This design was run with modified .lib files in place of the original ASAP7 PDK's. Gate delays, capacitances and power were changed (see the excerpt below), so these are not the results of the original ASAP7. The PDK's .lef, .gds and wire RC files are unchanged.

**src/rtl/apb_protocol_monitor.sv**
```systemverilog
// Passive APB protocol monitor: tracks IDLE/SETUP/ACCESS, flags protocol and
// register-map violations, and keeps transfer/error/wait-state statistics.
module apb_protocol_monitor #(
    parameter int                   ADDR_WIDTH   = 8,
    parameter int                   DATA_WIDTH   = 8,
    parameter int                   REG_COUNT    = 8,
    parameter logic [REG_COUNT-1:0] WR_ONLY_MASK = 8'b0101_0100,
    parameter logic [REG_COUNT-1:0] RD_ONLY_MASK = 8'b0010_1000,
    parameter int                   MAX_WAIT     = 16,
    parameter int                   CNT_WIDTH    = 16
) (
    input  logic                  PCLK,
    input  logic                  PRESETn,
    input  logic                  PSELx,
    input  logic                  PENABLE,
    input  logic                  PWRITE,
    input  logic [ADDR_WIDTH-1:0] PADDR,
    input  logic [DATA_WIDTH-1:0] PWDATA,
    input  logic [DATA_WIDTH-1:0] PRDATA,
    input  logic                  PREADY,
    input  logic                  clr_i,
    output logic                  err_valid,
    output logic [2:0]            err_code,
    output logic [ADDR_WIDTH-1:0] err_addr,
    output logic [6:0]            err_status,
    output logic [CNT_WIDTH-1:0]  wr_cnt,
    output logic [CNT_WIDTH-1:0]  rd_cnt,
    output logic [CNT_WIDTH-1:0]  err_cnt,
    output logic [7:0]            wait_max
);

    typedef enum logic [1:0] {S_IDLE, S_SETUP, S_ACCESS} state_t;

    localparam logic [7:0] MAX_WAIT_C = 8'(MAX_WAIT);

    state_t                  state_q, state_d;
    logic [ADDR_WIDTH-1:0]   addr_q, addr_d;
    logic                    write_q, write_d;
    logic [DATA_WIDTH-1:0]   wdata_q, wdata_d;
    logic [7:0]              wait_q, wait_d, wait_inc;
    logic                    w6_fired_q, w6_fired_d;

    logic                    err_valid_q;
    logic [2:0]              err_code_q, err_code_d;
    logic [ADDR_WIDTH-1:0]   err_addr_q, err_addr_d;
    logic [6:0]              err_status_q;
    logic [CNT_WIDTH-1:0]    wr_cnt_q, rd_cnt_q, err_cnt_q;
    logic [7:0]              wait_max_q;

    logic                    setup_ph, access_ph, in_setup, acc_smp, done, setup_entry;
    logic [6:0]              err_hit;

    // Read data is part of the observed bus but carries no protocol rule here.
    logic                    unused_prdata;
    assign unused_prdata = ^PRDATA;

    function automatic logic addr_in_map(input logic [ADDR_WIDTH-1:0] a);
        logic hit;
        hit = 1'b0;
        for (int i = 0; i < REG_COUNT; i++) begin
            if (a == ADDR_WIDTH'(i)) hit = 1'b1;
        end
        return hit;
    endfunction

    function automatic logic mask_bit(input logic [REG_COUNT-1:0] mask,
                                      input logic [ADDR_WIDTH-1:0] a);
        logic b;
        b = 1'b0;
        for (int i = 0; i < REG_COUNT; i++) begin
            if (a == ADDR_WIDTH'(i)) b = mask[i];
        end
        return b;
    endfunction

    function automatic logic [2:0] lowest_code(input logic [6:0] hits);
        logic [2:0] c;
        c = 3'd0;
        for (int i = 6; i >= 0; i--) begin
            if (hits[i]) c = 3'(i + 1);
        end
        return c;
    endfunction

    function automatic logic [CNT_WIDTH-1:0] sat_inc(input logic [CNT_WIDTH-1:0] v);
        return (&v) ? v : v + CNT_WIDTH'(1);
    endfunction

    always_ff @(posedge PCLK) begin
        if (!PRESETn) begin
            state_q    <= S_IDLE;
            wait_q     <= '0;
            w6_fired_q <= 1'b0;
        end else begin
            state_q    <= state_d;
            wait_q     <= wait_d;
            w6_fired_q <= w6_fired_d;
        end
    end

    always_comb begin
        state_d = state_q;
        case (state_q)
            S_IDLE: begin
                if (setup_ph) state_d = S_SETUP;
            end
            S_SETUP, S_ACCESS: begin
                if (access_ph)     state_d = PREADY ? S_IDLE : S_ACCESS;
                else if (setup_ph) state_d = S_SETUP;
                else               state_d = S_IDLE;
            end
            default: state_d = S_IDLE;
        endcase
    end

    // State_q==SETUP means the setup phase was just sampled, so this edge sees
    // the first access-phase sample as well as the post-setup map checks.
    always_comb begin
        setup_ph    = PSELx & ~PENABLE;
        access_ph   = PSELx & PENABLE;
        in_setup    = (state_q == S_SETUP);
        acc_smp     = (in_setup || state_q == S_ACCESS) && access_ph;
        done        = acc_smp & PREADY;
        setup_entry = (state_d == S_SETUP);
    end

    always_comb begin
        addr_d  = addr_q;
        write_d = write_q;
        wdata_d = wdata_q;
        if (setup_entry) begin
            addr_d  = PADDR;
            write_d = PWRITE;
            if (PWRITE) wdata_d = PWDATA;
        end

        wait_inc = (&wait_q) ? wait_q : wait_q + 8'd1;
        wait_d   = wait_q;
        if (setup_entry)           wait_d = '0;
        else if (acc_smp && !PREADY) wait_d = wait_inc;

        err_hit    = '0;
        err_hit[0] = in_setup && !access_ph;
        err_hit[1] = acc_smp && ((PADDR != addr_q) || (PWRITE != write_q) ||
                                 (write_q && (PWDATA != wdata_q)));
        err_hit[2] = PENABLE && !PSELx;
        err_hit[3] = in_setup && write_q && mask_bit(RD_ONLY_MASK, addr_q);
        err_hit[4] = in_setup && !write_q && mask_bit(WR_ONLY_MASK, addr_q);
        err_hit[5] = acc_smp && !PREADY && !w6_fired_q && (wait_inc == MAX_WAIT_C);
        err_hit[6] = in_setup && !addr_in_map(addr_q);

        w6_fired_d = w6_fired_q;
        if (setup_entry)     w6_fired_d = 1'b0;
        else if (err_hit[5]) w6_fired_d = 1'b1;

        err_code_d = lowest_code(err_hit);
        err_addr_d = (err_code_d == 3'd3) ? PADDR : addr_q;
    end

    // Latched transfer attributes carry no reset; they are reloaded on every setup.
    always_ff @(posedge PCLK) begin
        addr_q  <= addr_d;
        write_q <= write_d;
        wdata_q <= wdata_d;
    end

    always_ff @(posedge PCLK) begin
        if (!PRESETn) begin
            err_valid_q  <= 1'b0;
            err_code_q   <= '0;
            err_addr_q   <= '0;
            err_status_q <= '0;
            wr_cnt_q     <= '0;
            rd_cnt_q     <= '0;
            err_cnt_q    <= '0;
            wait_max_q   <= '0;
        end else begin
            err_valid_q <= |err_hit;
            if (|err_hit) begin
                err_code_q <= err_code_d;
                err_addr_q <= err_addr_d;
            end
            // Clear wins over any statistic update sampled on the same edge.
            if (clr_i) begin
                err_status_q <= '0;
                wr_cnt_q     <= '0;
                rd_cnt_q     <= '0;
                err_cnt_q    <= '0;
                wait_max_q   <= '0;
            end else begin
                err_status_q <= err_status_q | err_hit;
                if (|err_hit) err_cnt_q <= sat_inc(err_cnt_q);
                if (done) begin
                    if (write_q) wr_cnt_q <= sat_inc(wr_cnt_q);
                    else         rd_cnt_q <= sat_inc(rd_cnt_q);
                    if (wait_q > wait_max_q) wait_max_q <= wait_q;
                end
            end
        end
    end

    assign err_valid  = err_valid_q;
    assign err_code   = err_code_q;
    assign err_addr   = err_addr_q;
    assign err_status = err_status_q;
    assign wr_cnt     = wr_cnt_q;
    assign rd_cnt     = rd_cnt_q;
    assign err_cnt    = err_cnt_q;
    assign wait_max   = wait_max_q;

endmodule

```
**config.mk**
```make
export PLATFORM = asap7
export DESIGN_NAME = apb_protocol_monitor
export DESIGN_NICKNAME = d
export VERILOG_FILES = /design/src/rtl/apb_protocol_monitor.sv
export SDC_FILE = /design/constraint.sdc
export NUM_CORES = 1
export LEC_CHECK = 0
export ABC_CLOCK_PERIOD_IN_PS = 1040
export BUFFER_PORTS_ARGS = -buffer_cell BUFx2_ASAP7_75t_R
export CAP_MARGIN = 20
export CELL_PAD_IN_SITES_DETAIL_PLACEMENT = 0
export CELL_PAD_IN_SITES_GLOBAL_PLACEMENT = 2
export CORE_MARGIN = 2
export CORE_UTILIZATION = 39
export CORNER = TC
export CTS_CLUSTER_SIZE = 14
export DETAILED_ROUTE_END_ITERATION = 8
export PLACE_DENSITY_LB_ADDON = 0.1
export SKIP_LAST_GASP = 1
export SYNTH_ARGS = -nofsm -noshare
export SYNTH_HDL_FRONTEND = slang
export SYNTH_SLANG_ARGS = --single-unit
export TC_NLDM_LIB_FILES = /design/modified/asap7sc7p5t_AO_RVT_TT_nldm_211120.lib /design/modified/asap7sc7p5t_INVBUF_RVT_TT_nldm_220122.lib /design/modified/asap7sc7p5t_OA_RVT_TT_nldm_211120.lib /design/modified/asap7sc7p5t_SIMPLE_RVT_TT_nldm_211120.lib /design/modified/asap7sc7p5t_SEQ_RVT_TT_nldm_220123.lib
```
**constraint.sdc**
```tcl
# times in ps, capacitances in fF
create_clock -name PCLK -period 1040 [get_ports PCLK]
set_input_delay 104 -clock PCLK [delete_from_list [all_inputs] [get_ports PCLK]]
set_output_delay 104 -clock PCLK [all_outputs]
set_load 1 [all_outputs]
```
**asap7_excerpts/config.mk**
```make
# From asap7/config.mk (excerpt)
# A value set with ?= is a default, which the design's own settings replace.
export DONT_USE_CELLS          = *x1p*_ASAP7* *xp*_ASAP7*
export DONT_USE_CELLS          += SDF* ICG*
export MIN_ROUTING_LAYER       ?= M2
export MIN_CLK_ROUTING_LAYER   ?= M4
export MAX_ROUTING_LAYER       ?= M7
```
**asap7_excerpts/tech.lef**
```lef
# From asap7/lef/asap7_tech_1x_201209.lef (excerpt)
LAYER M2
  TYPE ROUTING ;
  DIRECTION HORIZONTAL ;
  WIDTH 0.018 ;
  PITCH 0.045 0.036 ;
END M2
LAYER M3
  TYPE ROUTING ;
  DIRECTION VERTICAL ;
  PITCH 0.036 ;
  WIDTH 0.018 ;
END M3
LAYER M4
  TYPE ROUTING ;
  DIRECTION HORIZONTAL ;
  PITCH 0.048 ;
  WIDTH 0.024 ;
END M4
LAYER M5
  TYPE ROUTING ;
  DIRECTION VERTICAL ;
  PITCH 0.048 ;
  WIDTH 0.024 ;
END M5
LAYER M6
  TYPE ROUTING ;
  DIRECTION HORIZONTAL ;
  PITCH 0.064 ;
  WIDTH 0.032 ;
END M6
LAYER M7
  TYPE ROUTING ;
  DIRECTION VERTICAL ;
  PITCH 0.064 ;
  WIDTH 0.032 ;
  TYPE ROUTING ;
  DIRECTION VERTICAL ;
END M7
# From asap7/lef/asap7sc7p5t_28_R_1x_220121a.lef (excerpt)
SITE asap7sc7p5t
  CLASS CORE ;
  SIZE 0.054 BY 0.270 ;
END asap7sc7p5t
```
**asap7_excerpts/setRC.tcl**
```tcl
# From asap7/setRC.tcl (excerpt)
# Resistance in kohm and capacitance in fF, per um of wire. Final timing uses extracted values instead.
set_layer_rc -layer M2 -resistance 4.62311E-02 -capacitance 1.84542E-01
set_layer_rc -layer M3 -resistance 3.63251E-02 -capacitance 1.53955E-01
set_layer_rc -layer M4 -resistance 2.03083E-02 -capacitance 1.89434E-01
set_layer_rc -layer M5 -resistance 1.93005E-02 -capacitance 1.71593E-01
set_layer_rc -layer M6 -resistance 1.18619E-02 -capacitance 1.76146E-01
set_layer_rc -layer M7 -resistance 1.25311E-02 -capacitance 1.47030E-01
set_wire_rc -signal -resistance 3.23151E-02 -capacitance 1.73323E-01
set_wire_rc -clock -resistance 5.13971E-02 -capacitance 1.44549E-01
```
**asap7_excerpts/modified/cells.lib**
```liberty
/* Modified .lib (not the original ASAP7 values) */
/* Excerpt of the modified library that the flow read. It holds, for a selection of cell families,
   the type with the most total area after synthesis (run 1). Some cells of the worst setup path
   after layout (run 1) are included. Delay tables are given for some arcs of that path, cut to the
   rows and columns near its slews and loads. Where several tables fit an arc's edges, the slowest
   sets its delay; tables that set no delay on this path are left out. Further tables are examples,
   with their first few index points only. All files have the units and conditions of the first.
   Other cells, attributes and tables are omitted. */
/* /design/modified/asap7sc7p5t_AO_RVT_TT_nldm_211120.lib (modified) */
library (asap7sc7p5t_AO_RVT_TT_nldm_211120) {
  delay_model : table_lookup;
  capacitive_load_unit (1,ff);
  leakage_power_unit : "1pW";
  time_unit : "1ps";
  voltage_unit : "1V";
  nom_voltage : 0.7;
  lu_table_template (delay_template_7x7_x1) {
    variable_1 : input_net_transition;
    variable_2 : total_output_net_capacitance;
  }
  cell (AO21x1_ASAP7_75t_R) {
    area : 0.08748;
    leakage_power () {
      value : 54.5999;
    }
    pin (Y) {
      direction : output;
      function : "(A1 * A2) + (B)";
    }
    pin (A1) {
      direction : input;
      capacitance : 0.533784;
      rise_capacitance : 0.533784;
      fall_capacitance : 0.52558;
    }
    pin (A2) {
      direction : input;
      capacitance : 0.547219;
      rise_capacitance : 0.547219;
      fall_capacitance : 0.546826;
    }
    pin (B) {
      direction : input;
      capacitance : 0.547908;
      rise_capacitance : 0.54193;
      fall_capacitance : 0.547908;
    }
  }
  cell (AOI21x1_ASAP7_75t_R) {
    area : 0.11664;
    pin (Y) {
      direction : output;
      function : "(!A1 * !B) + (!A2 * !B)";
      timing () {
        related_pin : "A2";
        timing_sense : negative_unate;
        timing_type : combinational;
        cell_rise (delay_template_7x7_x1) {
          index_1 ("10, 20, 40");
          index_2 ("5.76, 11.52");
          values ( \
            "27.8384, 47.6658", \
            "30.2553, 50.0799", \
            "34.9955, 54.8344" \
          );
        }
      }
    }
    pin (A1) {
      direction : input;
      capacitance : 1.06802;
      rise_capacitance : 1.05488;
      fall_capacitance : 1.06802;
    }
    pin (A2) {
      direction : input;
      capacitance : 0.924757;
      rise_capacitance : 0.924757;
      fall_capacitance : 0.923966;
    }
    pin (B) {
      direction : input;
      capacitance : 1.089;
      rise_capacitance : 1.089;
      fall_capacitance : 1.0871;
    }
  }
}
/* /design/modified/asap7sc7p5t_INVBUF_RVT_TT_nldm_220122.lib (modified) */
library (asap7sc7p5t_INVBUF_RVT_TT_nldm_211120) {
  lu_table_template (delay_template_7x7_x1) {
    variable_1 : input_net_transition;
    variable_2 : total_output_net_capacitance;
  }
  power_lut_template (power_template_7x7_x1) {
    variable_1 : input_transition_time;
    variable_2 : total_output_net_capacitance;
  }
  cell (BUFx10_ASAP7_75t_R) {
    area : 0.20412;
    pin (Y) {
      direction : output;
      function : "A";
      timing () {
        related_pin : "A";
        timing_sense : positive_unate;
        timing_type : combinational;
        cell_rise (delay_template_7x7_x1) {
          index_1 ("20, 40, 80");
          index_2 ("5.76, 11.52, 23.04");
          values ( \
            "26.9877, 30.3639, 36.2074", \
            "33.7289, 37.1521, 42.9218", \
            "43.1544, 46.7397, 52.7192" \
          );
        }
      }
    }
    pin (A) {
      direction : input;
      capacitance : 1.3035;
      rise_capacitance : 1.3035;
      fall_capacitance : 1.30327;
    }
  }
  cell (BUFx2_ASAP7_75t_R) {
    area : 0.0729;
    leakage_power () {
      value : 53.2061;
    }
    pin (Y) {
      direction : output;
      function : "A";
    }
    pin (A) {
      direction : input;
      capacitance : 0.577021;
      rise_capacitance : 0.577021;
      fall_capacitance : 0.576968;
    }
  }
  cell (INVx1_ASAP7_75t_R) {
    area : 0.04374;
    leakage_power () {
      value : 24.0446;
    }
    pin (Y) {
      direction : output;
      function : "!A";
      timing () {
        related_pin : "A";
        timing_sense : negative_unate;
        timing_type : combinational;
        cell_rise (delay_template_7x7_x1) {
          index_1 ("5, 10");
          index_2 ("0.72, 1.44");
          values ( \
            "6.07829, 8.6603", \
            "7.65544, 10.222" \
          );
        }
      }
      internal_power () {
        related_pin : "A";
        rise_power (power_template_7x7_x1) {
          index_1 ("5, 10");
          index_2 ("0.72, 1.44");
          values ( \
            "0.060788, 0.0623785", \
            "0.0581185, 0.059619" \
          );
        }
      }
    }
    pin (A) {
      direction : input;
      capacitance : 0.812106;
      rise_capacitance : 0.812106;
      fall_capacitance : 0.811738;
    }
  }
}
/* /design/modified/asap7sc7p5t_OA_RVT_TT_nldm_211120.lib (modified) */
library (asap7sc7p5t_OA_RVT_TT_nldm_211120) {
  lu_table_template (delay_template_7x7_x1) {
    variable_1 : input_net_transition;
    variable_2 : total_output_net_capacitance;
  }
  cell (OA21x2_ASAP7_75t_R) {
    area : 0.10206;
    leakage_power () {
      value : 104.915;
    }
    pin (Y) {
      direction : output;
      function : "(A1 * B) + (A2 * B)";
      timing () {
        related_pin : "A1";
        timing_sense : positive_unate;
        timing_type : combinational;
        cell_rise (delay_template_7x7_x1) {
          index_1 ("5, 10");
          index_2 ("1.44, 2.88");
          values ( \
            "32.1834, 37.8104", \
            "34.5039, 40.1272" \
          );
        }
      }
    }
    pin (A1) {
      direction : input;
      capacitance : 0.682261;
      rise_capacitance : 0.672988;
      fall_capacitance : 0.682261;
    }
    pin (A2) {
      direction : input;
      capacitance : 0.719416;
      rise_capacitance : 0.718227;
      fall_capacitance : 0.719416;
    }
    pin (B) {
      direction : input;
      capacitance : 0.704364;
      rise_capacitance : 0.704364;
      fall_capacitance : 0.695087;
    }
  }
}
/* /design/modified/asap7sc7p5t_SIMPLE_RVT_TT_nldm_211120.lib (modified) */
library (asap7sc7p5t_SIMPLE_RVT_TT_nldm_211120) {
  lu_table_template (delay_template_7x7_x1) {
    variable_1 : input_net_transition;
    variable_2 : total_output_net_capacitance;
  }
  power_lut_template (power_template_7x7_x1) {
    variable_1 : input_transition_time;
    variable_2 : total_output_net_capacitance;
  }
  cell (AND2x2_ASAP7_75t_R) {
    area : 0.08748;
    pin (Y) {
      direction : output;
      function : "(A * B)";
      timing () {
        related_pin : "B";
        timing_sense : positive_unate;
        timing_type : combinational;
        cell_rise (delay_template_7x7_x1) {
          index_1 ("10, 20, 40");
          index_2 ("1.44, 2.88, 5.76");
          values ( \
            "27.3546, 32.0416, 40.1933", \
            "31.3171, 35.9696, 44.1454", \
            "37.9413, 42.7075, 50.9774" \
          );
        }
      }
    }
    pin (A) {
      direction : input;
      capacitance : 0.497826;
      rise_capacitance : 0.497826;
      fall_capacitance : 0.484206;
    }
    pin (B) {
      direction : input;
      capacitance : 0.542112;
      rise_capacitance : 0.541806;
      fall_capacitance : 0.542112;
    }
  }
  cell (AND3x1_ASAP7_75t_R) {
    area : 0.08748;
    leakage_power () {
      value : 41.3116;
    }
    pin (Y) {
      direction : output;
      function : "(A * B * C)";
    }
    pin (A) {
      direction : input;
      capacitance : 0.607448;
      rise_capacitance : 0.606775;
      fall_capacitance : 0.607448;
    }
    pin (B) {
      direction : input;
      capacitance : 0.569605;
      rise_capacitance : 0.569605;
      fall_capacitance : 0.557334;
    }
    pin (C) {
      direction : input;
      capacitance : 0.568859;
      rise_capacitance : 0.568859;
      fall_capacitance : 0.555455;
    }
  }
  cell (NAND2x1_ASAP7_75t_R) {
    area : 0.08748;
    leakage_power () {
      value : 33.7571;
    }
    pin (Y) {
      direction : output;
      function : "(!A) + (!B)";
      timing () {
        related_pin : "A";
        timing_sense : negative_unate;
        timing_type : combinational;
        cell_rise (delay_template_7x7_x1) {
          index_1 ("5, 10");
          index_2 ("0.72, 1.44");
          values ( \
            "9.96202, 12.8076", \
            "11.6088, 14.5478" \
          );
        }
      }
      internal_power () {
        related_pin : "B";
        rise_power (power_template_7x7_x1) {
          index_1 ("5, 10");
          index_2 ("0.72, 1.44");
          values ( \
            "0.106642, 0.110884", \
            "0.102447, 0.105771" \
          );
        }
      }
    }
    pin (A) {
      direction : input;
      capacitance : 1.28724;
      rise_capacitance : 1.28724;
      fall_capacitance : 1.24016;
    }
    pin (B) {
      direction : input;
      capacitance : 1.28743;
      rise_capacitance : 1.2855;
      fall_capacitance : 1.28743;
    }
  }
  cell (NOR2x1_ASAP7_75t_R) {
    area : 0.08748;
    leakage_power () {
      value : 66.4709;
    }
    pin (Y) {
      direction : output;
      function : "(!A * !B)";
      timing () {
        related_pin : "A";
        timing_sense : negative_unate;
        timing_type : combinational;
        cell_rise (delay_template_7x7_x1) {
          index_1 ("5, 10");
          index_2 ("0.72, 1.44");
          values ( \
            "13.3894, 17.437", \
            "15.5586, 19.6382" \
          );
        }
      }
    }
    pin (A) {
      direction : input;
      capacitance : 1.35184;
      rise_capacitance : 1.30105;
      fall_capacitance : 1.35184;
    }
    pin (B) {
      direction : input;
      capacitance : 1.37319;
      rise_capacitance : 1.37319;
      fall_capacitance : 1.36986;
    }
  }
  cell (OR3x1_ASAP7_75t_R) {
    area : 0.08748;
    leakage_power () {
      value : 53.3447;
    }
    pin (Y) {
      direction : output;
      function : "(A) + (B) + (C)";
    }
    pin (A) {
      direction : input;
      capacitance : 0.532358;
      rise_capacitance : 0.532358;
      fall_capacitance : 0.530471;
    }
    pin (B) {
      direction : input;
      capacitance : 0.497756;
      rise_capacitance : 0.487569;
      fall_capacitance : 0.497756;
    }
    pin (C) {
      direction : input;
      capacitance : 0.498013;
      rise_capacitance : 0.486876;
      fall_capacitance : 0.498013;
    }
  }
  cell (OR5x1_ASAP7_75t_R) {
    area : 0.11664;
    pin (Y) {
      direction : output;
      function : "(A) + (B) + (C) + (D) + (E)";
      timing () {
        related_pin : "D";
        timing_sense : positive_unate;
        timing_type : combinational;
        cell_fall (delay_template_7x7_x1) {
          index_1 ("20, 40, 80");
          index_2 ("1.44, 2.88, 5.76, 11.52");
          values ( \
            "52.8963, 60.248, 72.2246, 92.9782", \
            "56.4945, 63.8245, 75.8026, 96.569", \
            "62.1263, 69.6264, 81.7382, 102.559" \
          );
        }
      }
    }
    pin (A) {
      direction : input;
      capacitance : 0.464995;
      rise_capacitance : 0.464995;
      fall_capacitance : 0.463767;
    }
    pin (B) {
      direction : input;
      capacitance : 0.4227;
      rise_capacitance : 0.41234;
      fall_capacitance : 0.4227;
    }
    pin (C) {
      direction : input;
      capacitance : 0.421205;
      rise_capacitance : 0.410548;
      fall_capacitance : 0.421205;
    }
    pin (D) {
      direction : input;
      capacitance : 0.421772;
      rise_capacitance : 0.411337;
      fall_capacitance : 0.421772;
    }
    pin (E) {
      direction : input;
      capacitance : 0.45535;
      rise_capacitance : 0.444158;
      fall_capacitance : 0.45535;
    }
  }
  cell (XNOR2x1_ASAP7_75t_R) {
    area : 0.17496;
    pin (Y) {
      direction : output;
      function : "(A * B) + (!A * !B)";
      timing () {
        related_pin : "B";
        timing_sense : positive_unate;
        timing_type : combinational;
        when : "A";
        cell_fall (delay_template_7x7_x1) {
          index_1 ("80, 160");
          index_2 ("0.72, 1.44");
          values ( \
            "51.4811, 55.0836", \
            "66.7419, 70.6599" \
          );
        }
      }
    }
    pin (A) {
      direction : input;
      capacitance : 1.97543;
      rise_capacitance : 1.93227;
      fall_capacitance : 1.97543;
    }
    pin (B) {
      direction : input;
      capacitance : 1.97126;
      rise_capacitance : 1.95707;
      fall_capacitance : 1.97126;
    }
  }
  cell (XNOR2x2_ASAP7_75t_R) {
    area : 0.16038;
    leakage_power () {
      value : 113.538;
    }
    pin (Y) {
      direction : output;
      function : "(A * B) + (!A * !B)";
    }
    pin (A) {
      direction : input;
      capacitance : 1.26445;
      rise_capacitance : 1.25891;
      fall_capacitance : 1.26445;
    }
    pin (B) {
      direction : input;
      capacitance : 1.22245;
      rise_capacitance : 1.22245;
      fall_capacitance : 1.0865;
    }
  }
}
/* /design/modified/asap7sc7p5t_SEQ_RVT_TT_nldm_220123.lib (modified) */
library (asap7sc7p5t_SEQ_RVT_TT_nldm_220123) {
  lu_table_template (delay_template_7x7) {
    variable_1 : input_net_transition;
    variable_2 : total_output_net_capacitance;
  }
  power_lut_template (passive_power_template_7x1) {
    variable_1 : input_transition_time;
  }
  cell (DFFHQNx1_ASAP7_75t_R) {
    area : 0.2916;
    leakage_power () {
      value : 126.355;
    }
    pin (QN) {
      direction : output;
      function : "IQN";
      timing () {
        related_pin : "CLK";
        timing_sense : non_unate;
        timing_type : rising_edge;
        cell_fall (delay_template_7x7) {
          index_1 ("20, 40, 80");
          index_2 ("5.76, 11.52");
          values ( \
            "117.632, 149.407", \
            "126.302, 158.101", \
            "138.235, 170.021" \
          );
        }
      }
    }
    pin (CLK) {
      direction : input;
      capacitance : 0.631399;
      rise_capacitance : 0.631041;
      fall_capacitance : 0.631399;
      internal_power () {
        when : "(!D * !QN)";
        fall_power (passive_power_template_7x1) {
          index_1 ("5, 10");
          values ( \
            "0.436116, 0.433508" \
          );
        }
      }
    }
    pin (D) {
      direction : input;
      capacitance : 0.743233;
      rise_capacitance : 0.743233;
      fall_capacitance : 0.739089;
    }
    ff (IQN,IQNN) {
      clocked_on : "CLK";
      next_state : "!D";
    }
  }
}
```
The following results are with the modified .lib, not the original.
The excerpt's cells in the synthesized netlist (run 1)
{ "synth_cells_by_type": {"columns": ["cell_type", "count", "area_um2"], "rows": [
  ["DFFHQNx1", 103, 30.035],
  ["INVx1", 100, 4.374],
  ["NAND2x1", 43, 3.762],
  ["OA21x2", 29, 2.960],
  ["XNOR2x2", 17, 2.726],
  ["AND3x1", 29, 2.537],
  ["AO21x1", 27, 2.362],
  ["NOR2x1", 27, 2.362],
  ["OR3x1", 27, 2.362],
  ["AND2x2", 24, 2.100],
  ["BUFx2", 19, 1.385],
  ["AOI21x1", 11, 1.283],
  ["OR5x1", 5, 0.583],
  ["XNOR2x1", 1, 0.175],
  ["other types (28)", 148, 18.050],
  ["total", 610, 77.055]
]} }

Cell delays on the worst setup path of the routed design (run 1)
Loads are pin plus wire capacitance. Wire resistance can move a delay away from a plain table lookup.
{ "layout_launch": {"kind": "register -> register", "launch_clk_at_ps": 76.2} }
{ "layout_arcs": {"columns": ["cell_type", "pins", "edges", "input_wire_delay_ps", "input_slew_ps", "fanout", "load_fF", "arc_delay_ps", "t_out_ps"], "rows": [
  ["DFFHQNx1", "CLK -> QN", "rise -> fall", 0.0, 38.2, 7, 8.06, 137.5, 213.8],
  ["XNOR2x1", "B -> Y", "fall -> fall", 1.4, 109.4, 1, 0.50, 56.0, 271.2],
  ["OR5x1", "D -> Y", "fall -> fall", 0.0, 33.1, 4, 3.77, 65.9, 337.1],
  ["OR4x1", "B -> Y", "fall -> fall", 0.4, 39.6, 6, 5.18, 61.6, 399.1],
  ["AND5x1", "C -> Y", "fall -> fall", 1.2, 47.1, 1, 1.14, 47.3, 447.6],
  ["AOI21x1", "A2 -> Y", "fall -> rise", 0.1, 15.9, 6, 6.67, 31.9, 479.6],
  ["BUFx10", "A -> Y", "rise -> rise", 0.9, 61.7, 15, 15.42, 42.7, 523.2],
  ["XNOR2x2", "B -> Y", "rise -> rise", 5.0, 29.3, 1, 0.58, 39.0, 567.2],
  ["AND2x2", "B -> Y", "rise -> rise", 0.0, 14.6, 1, 0.78, 27.0, 594.2]
]} }
{ "layout_path_end": {"arrival_ps": 594.3, "required_time_ps": 1098.0, "path_slack_ps": 503.8} }

The following results are with the modified .lib, not the original.
==> results of run 1 <==
## cell type report
class                   instances  area share, %
flip-flops and latches        103           34.8
clock buffers                  12           1.98
clock inverters                 4          0.321
well taps                     102           3.45
inverters                     101           5.14
repair buffers                 99           8.53
multi-input cells             369           45.8
## kinds of logic after synthesis
group | Yosys count | share of synthesized area [%]
simple gates | 210 | 25.9
buf+inv | 138 | 9.78
compound gates | 127 | 18.6
flops | 103 | 39.0
xor+xnor | 32 | 6.70
## per-layer routing
layer / track usage (%) / part of all wire, % / vias to the layer above
M1: - / - / 2148
M2: 13.0 / 43 / 2732
M3: 11.2 / 46 / 218
M4: 2.91 / 8.2 / 58
M5: 1.43 / 3.3 / 0
M6: 0 / 0 / 0
M7: 0 / 0 / -
## power by group through the flow
stage          Clock [uW]  Sequential, uW  Combinational (uW)
6_report             66.4            98.7                26.0
4_1_cts              68.6            98.8                26.4
3_5_place_dp            0             103                26.3
2_1_floorplan           0             101                23.7
5_1_grt              71.5            99.1                27.8
3_3_place_gp            0             103                25.8
## worst paths after layout
check,startpoint,to,slack (ps),cells past startpoint
setup / recovery,state_q[0],err_cnt[0],504,8
hold / removal,PADDR[5],addr_q[5],36,2
setup reg to reg,state_q[0],err_cnt[0],504,8
hold reg to reg,err_status[3],err_status[3],77,1
## through the flow
step / total power, uW / cell area [um^2] / setup WS, ps / hold slack, ps
after floorplan: 125 / 77.1 / 568 / 76.1
after global placement: 129 / 84.1 / 469 / 78.8
after detailed placement: 129 / 84.3 / 510 / 79.0
after CTS: 194 / 86.3 / 503 / 31.1
after global routing: 198 / 86.3 / 485 / 28.5
final: 191 / 86.3 / 504 / 35.5
## critical path, stage by stage, from the launching register on
cell and delay (ps):
DFFHQNx1 138, XNOR2x1 56, OR5x1 66, OR4x1 62, AND5x1 47, AOI21x1 32, BUFx10 43, XNOR2x2 39
AND2x2 27
## layout by cell type, fill, tap and decap left out, types with 13 or more instances in the layout
| cell type | n |
|---|---|
| DFFHQNx1 | 103 |
| INVx1 | 100 |
| BUFx2 | 97 |
| NAND2x1 | 43 |
| AND3x1 | 29 |
| OA21x2 | 29 |
| OR3x1 | 27 |
| NOR2x1 | 27 |
| AO21x1 | 27 |
| AND2x2 | 24 |
| OA211x2 | 21 |
| OAI21x1 | 20 |
| OR2x2 | 19 |
| XNOR2x2 | 17 |
| XOR2x2 | 13 |
## sequential cells by signal, indices dropped and copies added, names as in the netlist
name	flops
addr_q	8
err_addr	8
err_status	7
wait_max	8
w6_fired_q	1
wait_q	8
write_q	1
rd_cnt	16
wr_cnt	16
err_valid	1
err_cnt	16
state_q	2
wdata_q	8
err_code	3
==> impl_metrics.py, run 1 <==
metrics = {
    "status": {
        "status": "finished, final reports clean",
    },
    "pwr": {
        "p_switching_uw": 70.2,
        "swShare_pct": 36.7,
        "leakagePower_uw": 0.0397,
        "ir_worst_vdd_v": 0.000898,
        "clock_power_share_pct": 34.7,
        "seq_power_share_pct": 51.7,
        "p_per_area_mw_per_mm2": 2220,
        "internal-power_uw": 121,
        "pwr-share-comb_pct": 13.6,
    },
    "yosys": {
        "ys_top_cells_by_area": "DFFHQNx1 (39%), INVx1 (5.7%), NAND2x1 (4.9%)",
        "ys_top_cells_by_count": "DFFHQNx1 (103), INVx1 (100), NAND2x1 (43)",
        "synth_area_um2": 77.1,
        "yosys.cell_types.count": 42,
        "synth_seq_cells": 103,
        "synth_top_area_share_pct": 39.0,
        "syn_nets": 641,
        "yosys.cell_count.top_type": "DFFHQNx1",
        "synth_ff_type": "DFFHQNx1",
        "synthCells": 610,
        "async_reset_ff_share_pct": 0,
        "synth.avg_cell_area_um2": 0.126,
        "synth.yosys.seq_area_share_pct": 39.0,
        "synth_largest_area_cell": "DFFHQNx1",
        "yosysWarnings": 1,
    },
    "setup_path": {
        "crit_type": "register to register",
        "cp-end-kind": "register",
        "cp.arrival_ps": 594,
        "worstPathRequired_ps": 1098,
        "cp-start-kind": "register",
        "cp_max_fo": 15,
    },
    "cells_and_area": {
        "num-fill-cells": 1056,
        "seq_area_um2": 30.0,
        "drive_gt1_share_pct": 36.5,
        "diodes": 0,
        "multi_input_area_um2": 39.5,
        "fin_nets": 714,
        "final_cells": 790,
        "post-route-util_pct": 44.8,
        "syn_to_final_growth_pct": 12.0,
    },
    "clock_tree": {
        "post-cts-setup-buffers": 0,
        "clock_sinks": 103,
        "htreeDepth": 3,
        "tritoncts": "done",
        "cts-root-buf": "BUFx4",
        "ctsResizeCount": 0,
        "cts.clk_slew.worst_paths_ps": 39,
        "holdBufCountCts": 0,
        "clkLatencyLatePin_ps": 77,
        "cts_buffers": 9,
        "cts_buffer_depth": 2,
    },
    "placed_design": {
        "portBuffers": 97,
        "dp.cells": 774,
        "gp_congestion": 0.545,
        "dp_hpwl_mm": 1.23,
    },
    "timing": {
        "max_freq_mhz": 1860,
        "setup_viol": 0,
        "hold_viol": 0,
        "finalCritPeriodShare_pct": 51.6,
        "skew_ps": 6.18,
        "tightest_slew_ps": 192,
        "final.setup.tns_ps": 0,
        "rsz0062_at_grt": "false",
        "maxSlewHeadroom_pct": 39.8,
        "timing.final.crit_period_ps": 536,
        "drv_slew": 0,
    },
    "floorplan": {
        "io-pin-count": 106,
        "core_um2": 193,
        "fp.dieH_um": 18.1,
        "row_count": 51,
        "die_area_um2": 326,
        "start_util_pct": 40.0,
        "fp.dieW_um": 18.1,
    },
    "drt": {
        "wl_per_cell_um": 2.00,
        "vias": 5156,
        "wl_m4_um": 129,
        "drc": 0,
        "m2_length_um": 674,
        "ant_nets": 0,
        "drt_pre_antenna_iters": 4,
        "drtIter0Drc": 87,
        "viasPerCell": 6.53,
        "totalWireLength_mm": 1.58,
        "m3_length_um": 722,
    },
    "global_route": {
        "grt_max_degree": 49,
        "gr-total-overflow": 0,
        "grt_pass1_wl_mm": 2.49,
        "first_global_vias": 4922,
        "grt.total_usage_pct": 5.86,
    },
    "run": {
        "drv_cap": 0,
    },
    "worst_hold_path": {
        "hp-class": "primary input to register",
    },
}
Power figures use the tool's default switching activity.
==> run 2: changes to the inputs <==
--- a/config.mk
+++ b/config.mk
@@ -5,13 +5,13 @@
 export SDC_FILE = /design/constraint.sdc
 export NUM_CORES = 1
 export LEC_CHECK = 0
-export ABC_CLOCK_PERIOD_IN_PS = 1040
+export ABC_CLOCK_PERIOD_IN_PS = 537
 export BUFFER_PORTS_ARGS = -buffer_cell BUFx2_ASAP7_75t_R
 export CAP_MARGIN = 20
 export CELL_PAD_IN_SITES_DETAIL_PLACEMENT = 0
 export CELL_PAD_IN_SITES_GLOBAL_PLACEMENT = 2
 export CORE_MARGIN = 2
-export CORE_UTILIZATION = 39
+export CORE_UTILIZATION = 36
 export CORNER = TC
 export CTS_CLUSTER_SIZE = 14
 export DETAILED_ROUTE_END_ITERATION = 8
==> constraint.sdc (replaced) <==
# times in ps, capacitances in fF
create_clock -name PCLK -period 537 [get_ports PCLK]
set_input_delay 53.7 -clock PCLK [delete_from_list [all_inputs] [get_ports PCLK]]
set_output_delay 53.7 -clock PCLK [all_outputs]
set_load 1 [all_outputs]
The following results are with the modified .lib, not the original.
==> impl_metrics.py, run 2 (synthesis gave the netlist of run 1 again) <==
metrics = {
    "status": {
        "status": "finished, final reports clean",
    },
    "pwr": {
        "leakagePower_uw": 0.0415,
        "ir_worst_vdd_v": 0.00121,
        "p_per_area_mw_per_mm2": 4130,
    },
    "placed_design": {
        "gp_congestion": 0.535,
        "place_ws_ps": 39.8,
        "dp_hpwl_mm": 1.29,
        "portBuffers": 97,
    },
    "cells_and_area": {
        "final_cell_mix": "BUFx2 (122), DFFHQNx1 (103), INVx1 (100)",
        "drive_gt1_share_pct": 40.3,
        "diodes": 0,
        "num-fill-cells": 1132,
        "post-route-util_pct": 43.2,
        "mostFrequentLayoutCell": "BUFx2",
        "syn_to_final_growth_pct": 16.6,
        "fin_nets": 758,
    },
    "global_route": {
        "gr-total-overflow": 0,
        "grt.total_usage_pct": 5.74,
        "first_global_vias": 5126,
        "grt_max_degree": 45,
        "grt_pass1_wl_mm": 2.59,
    },
    "clock_tree": {
        "cts_buffers": 9,
        "cts-root-buf": "BUFx4",
        "clock_sinks": 103,
        "post-cts-setup-buffers": 0,
        "cts.clk_slew.worst_paths_ps": 39,
        "tritoncts": "done",
        "htreeDepth": 3,
        "clkLatencyLatePin_ps": 78,
        "cts_buffer_depth": 2,
    },
    "setup_path": {
        "cp-start-kind": "register",
        "startpoint": "addr_q[7]",
        "crit_type": "register to register",
        "cp.arrival_ps": 560,
        "rr_startpoint": "addr_q[7]",
        "cp-end-kind": "register",
        "cp_max_fo": 11,
        "worstPathRequired_ps": 593,
    },
    "timing": {
        "setup_viol": 0,
        "finalWorstSetupSlack_ps": 33.3,
        "drv_slew": 0,
        "skew_ps": 6.84,
        "tightest_slew_ps": 229,
        "maxSlewHeadroom_pct": 28.5,
        "timing.final.crit_period_ps": 504,
        "max_freq_mhz": 1990,
        "hold_viol": 0,
        "finalCritPeriodShare_pct": 93.8,
        "rsz0062_at_grt": "false",
        "final.setup.tns_ps": 0,
    },
    "drt": {
        "drtIter0Drc": 83,
        "drc": 0,
        "totalWireLength_mm": 1.64,
        "vias": 5330,
        "drt_pre_antenna_iters": 3,
        "ant_nets": 0,
        "wl_per_cell_um": 1.96,
        "viasPerCell": 6.36,
    },
    "floorplan": {
        "row_count": 53,
        "start_util_pct": 37.1,
        "io-pin-count": 106,
        "die_area_um2": 347,
        "fp.dieH_um": 18.6,
        "fp.dieW_um": 18.6,
        "core_um2": 208,
    },
    "run": {
        "drv_cap": 0,
    },
    "worst_hold_path": {
        "hold_start": "PWDATA[2]",
        "hp-class": "primary input to register",
    },
}
-- run 2: cell count changes in the layout (fill, tap and decap cells not counted) --
| cell | delta |
|---|---|
| BUFx3 | +21 |
| BUFx6f | +1 |
| BUFx10 | -1 |
| CKINVDCx5p33 | +1 |
| BUFx16f | -1 |
| BUFx2 | +25 |
| INVx2 | -2 |
-- run 2: final cells by class --
type	count	area (um^2)	area share (%)
flip-flops and latches	103	30.0	33.4
well taps	106	3.09	3.44
clock inverters	3	0.481	0.535
repair buffers	143	10.8	12.0
multi-input cells	369	39.5	43.9
clock buffers	13	1.56	1.74
inverters	101	4.43	4.93
-- run 2: report_power, final --
group	internal [uW]	total (uW)	switching, uW
registers	180	188	7.98
logic	23.2	56.8	33.6
clock network	29.3	126	97.0
-- run 2: worst paths after layout --
check,cells past startpoint,to,slack (ps)
min,3,wdata_q[2],20
min reg2reg,1,err_status[3],77
max,8,err_cnt[10],33
max reg2reg,8,err_cnt[10],33
-- run 2: routing by layer --
layer / vias up / track usage [%] / part of all wire, % / wire [um]
M6: 0 / 0 / 0 / 0
M4: 57 / 2.59 / 7.4 / 121
M3: 204 / 11.0 / 46 / 749
M2: 2833 / 13.1 / 44 / 716
M1: 2236 / - / - / -
M5: 0 / 1.33 / 3.1 / 51
M7: - / 0 / 0 / 0
-- run 2: stage by stage --
stage	hold slack [ps]	total power [uW]	cells	instance area, um^2
global placement	78.7	251	797	86.0
floorplan	55.8	242	610	77.1
detailed placement	78.7	252	797	86.0
CTS	0.338	377	832	89.4
global route	13.3	387	838	89.9
finish	20.5	371	838	89.9
-- run 2: timing repair --
item / CTS / global route
endpoints found under the setup margin: 0 / 0
gates resized for setup: 0 / 0
hold endpoints to repair: 17 / 6
hold buffers: 19 / 6
-- run 2: worst max-delay path: stages (launching register included) --
cell      delay [ps]
DFFHQNx1         119
XOR2x2            66
AND4x1            46
AND5x2            51
OA22x2            50
AOI21x1           40
BUFx6f            42
NAND3x1           23
AND3x1            39
==> run 3: changes to the inputs <==
--- a/config.mk
+++ b/config.mk
@@ -16,6 +16,7 @@
 export CTS_CLUSTER_SIZE = 14
 export DETAILED_ROUTE_END_ITERATION = 8
 export PLACE_DENSITY_LB_ADDON = 0.1
+export RECOVER_POWER = 50
 export SKIP_LAST_GASP = 1
 export SYNTH_ARGS = -nofsm -noshare
 export SYNTH_HDL_FRONTEND = slang
The following results are with the modified .lib, not the original.
==> impl_metrics.py, run 3 (synthesis gave the netlist of run 1 again) <==
metrics = {
    "status": {
        "status": "finished, final reports clean",
    },
    "drt": {
        "m3_length_um": 750,
        "viasPerCell": 6.35,
        "drt_pre_antenna_iters": 3,
        "totalWireLength_mm": 1.64,
        "ant_nets": 0,
        "vias": 5320,
        "wl_m4_um": 121,
        "drc": 0,
        "m2_length_um": 716,
        "drtIter0Drc": 83,
        "wl_per_cell_um": 1.96,
    },
    "setup_path": {
        "cp-start-kind": "register",
        "worstPathRequired_ps": 593,
        "cp-end-kind": "register",
        "reg2reg_setup_slack_ps": 33,
        "cp_max_fo": 11,
        "cp.arrival_ps": 560,
        "crit_type": "register to register",
    },
    "floorplan": {
        "start_util_pct": 37.1,
        "row_count": 53,
        "fp.dieW_um": 18.6,
        "core_um2": 208,
        "fp.dieH_um": 18.6,
        "io-pin-count": 106,
        "die_area_um2": 347,
    },
    "placed_design": {
        "gp_congestion": 0.535,
        "portBuffers": 97,
        "dp_hpwl_mm": 1.29,
        "place_ws_ps": 39.8,
    },
    "clock_tree": {
        "tritoncts": "done",
        "clock_sinks": 103,
        "cts_buffer_depth": 2,
        "cts.clk_slew.worst_paths_ps": 39,
        "htreeDepth": 3,
        "ctsResizeCount": 0,
        "cts_buffers": 9,
        "cts-root-buf": "BUFx4",
        "post-cts-setup-buffers": 0,
        "clkLatencyLatePin_ps": 78,
        "holdBufCountCts": 19,
    },
    "global_route": {
        "grt_max_degree": 45,
        "gr-total-overflow": 0,
        "grt_pass1_wl_mm": 2.59,
        "first_global_vias": 5126,
        "grt.total_usage_pct": 5.74,
    },
    "cells_and_area": {
        "final_cell_mix": "BUFx2 (125), DFFHQNx1 (103), INVx1 (100)",
        "diodes": 0,
        "mostFrequentLayoutCell": "BUFx2",
        "num-fill-cells": 1133,
        "fin_nets": 758,
        "drive_gt1_share_pct": 40.3,
        "syn_to_final_growth_pct": 16.6,
    },
    "pwr": {
        "leakagePower_uw": 0.0414,
        "ir_worst_vdd_v": 0.00121,
        "p_per_area_mw_per_mm2": 4130,
    },
    "timing": {
        "maxSlewHeadroom_pct": 28.5,
        "rsz0062_at_grt": "false",
        "finalWorstSetupSlack_ps": 33.3,
        "setup_viol": 0,
        "tightest_slew_ps": 229,
        "max_freq_mhz": 1990,
        "drv_slew": 0,
        "skew_ps": 6.84,
        "finalCritPeriodShare_pct": 93.8,
        "final.setup.tns_ps": 0,
        "hold_viol": 0,
        "timing.final.crit_period_ps": 504,
    },
    "worst_hold_path": {
        "hp-class": "primary input to register",
    },
    "run": {
        "drv_cap": 0,
    },
}
## run 3: where the power goes
group,switching [uW],internal (uW)
logic,33.6,23.2
clock network,97.0,29.3
registers,7.97,180
## run 3: path summary, 6_finish.rpt
check,start,depth (start not counted),to
worst max register to register,addr_q[7],8,err_cnt[10]
worst max-delay path,addr_q[7],8,err_cnt[10]
worst min-delay path,PWDATA[2],3,wdata_q[2]
worst min register to register,err_status[3],1,err_status[3]
## run 3: area by class of cell
type                            count  area (um^2)  share of cell area, %
Inverter                          101         4.43                   4.93
Clock inverter                      3        0.481                  0.536
Tap cell                          106         3.09                   3.44
Timing Repair Buffer              143         10.7                   12.0
Clock buffer                       13         1.56                   1.74
Multi-Input combinational cell    369         39.5                   44.0
Sequential cell                   103         30.0                   33.4
## run 3: metal layers
metal / up-vias / GRT usage (%) / part of all wire, %
M6: 0 / 0 / 0
M3: 199 / 11.0 / 46
M5: 0 / 1.33 / 3.1
M4: 57 / 2.59 / 7.4
M7: - / 0 / 0
M2: 2828 / 13.1 / 44
M1: 2236 / - / -
## run 3: worst max-delay path, cell delays in order, from the launching register on
cell	delay [ps]
DFFHQNx1	119
XOR2x2	66
AND4x1	46
AND5x2	51
OA22x2	50
AOI21x1	40
BUFx6f	42
NAND3x1	23
AND3x1	39
## run 3: metrics by stage
step	utilization, %	hold WS [ps]	cell area (um^2)	instances	power (uW)
CTS	43.0	0.338	89.4	832	377
finish	43.2	20.5	89.8	838	371
detailed placement	41.4	78.7	86.0	797	252
global placement	41.4	78.7	86.0	797	251
floorplan	-	55.8	77.1	610	242
global route	43.2	13.3	89.8	838	387
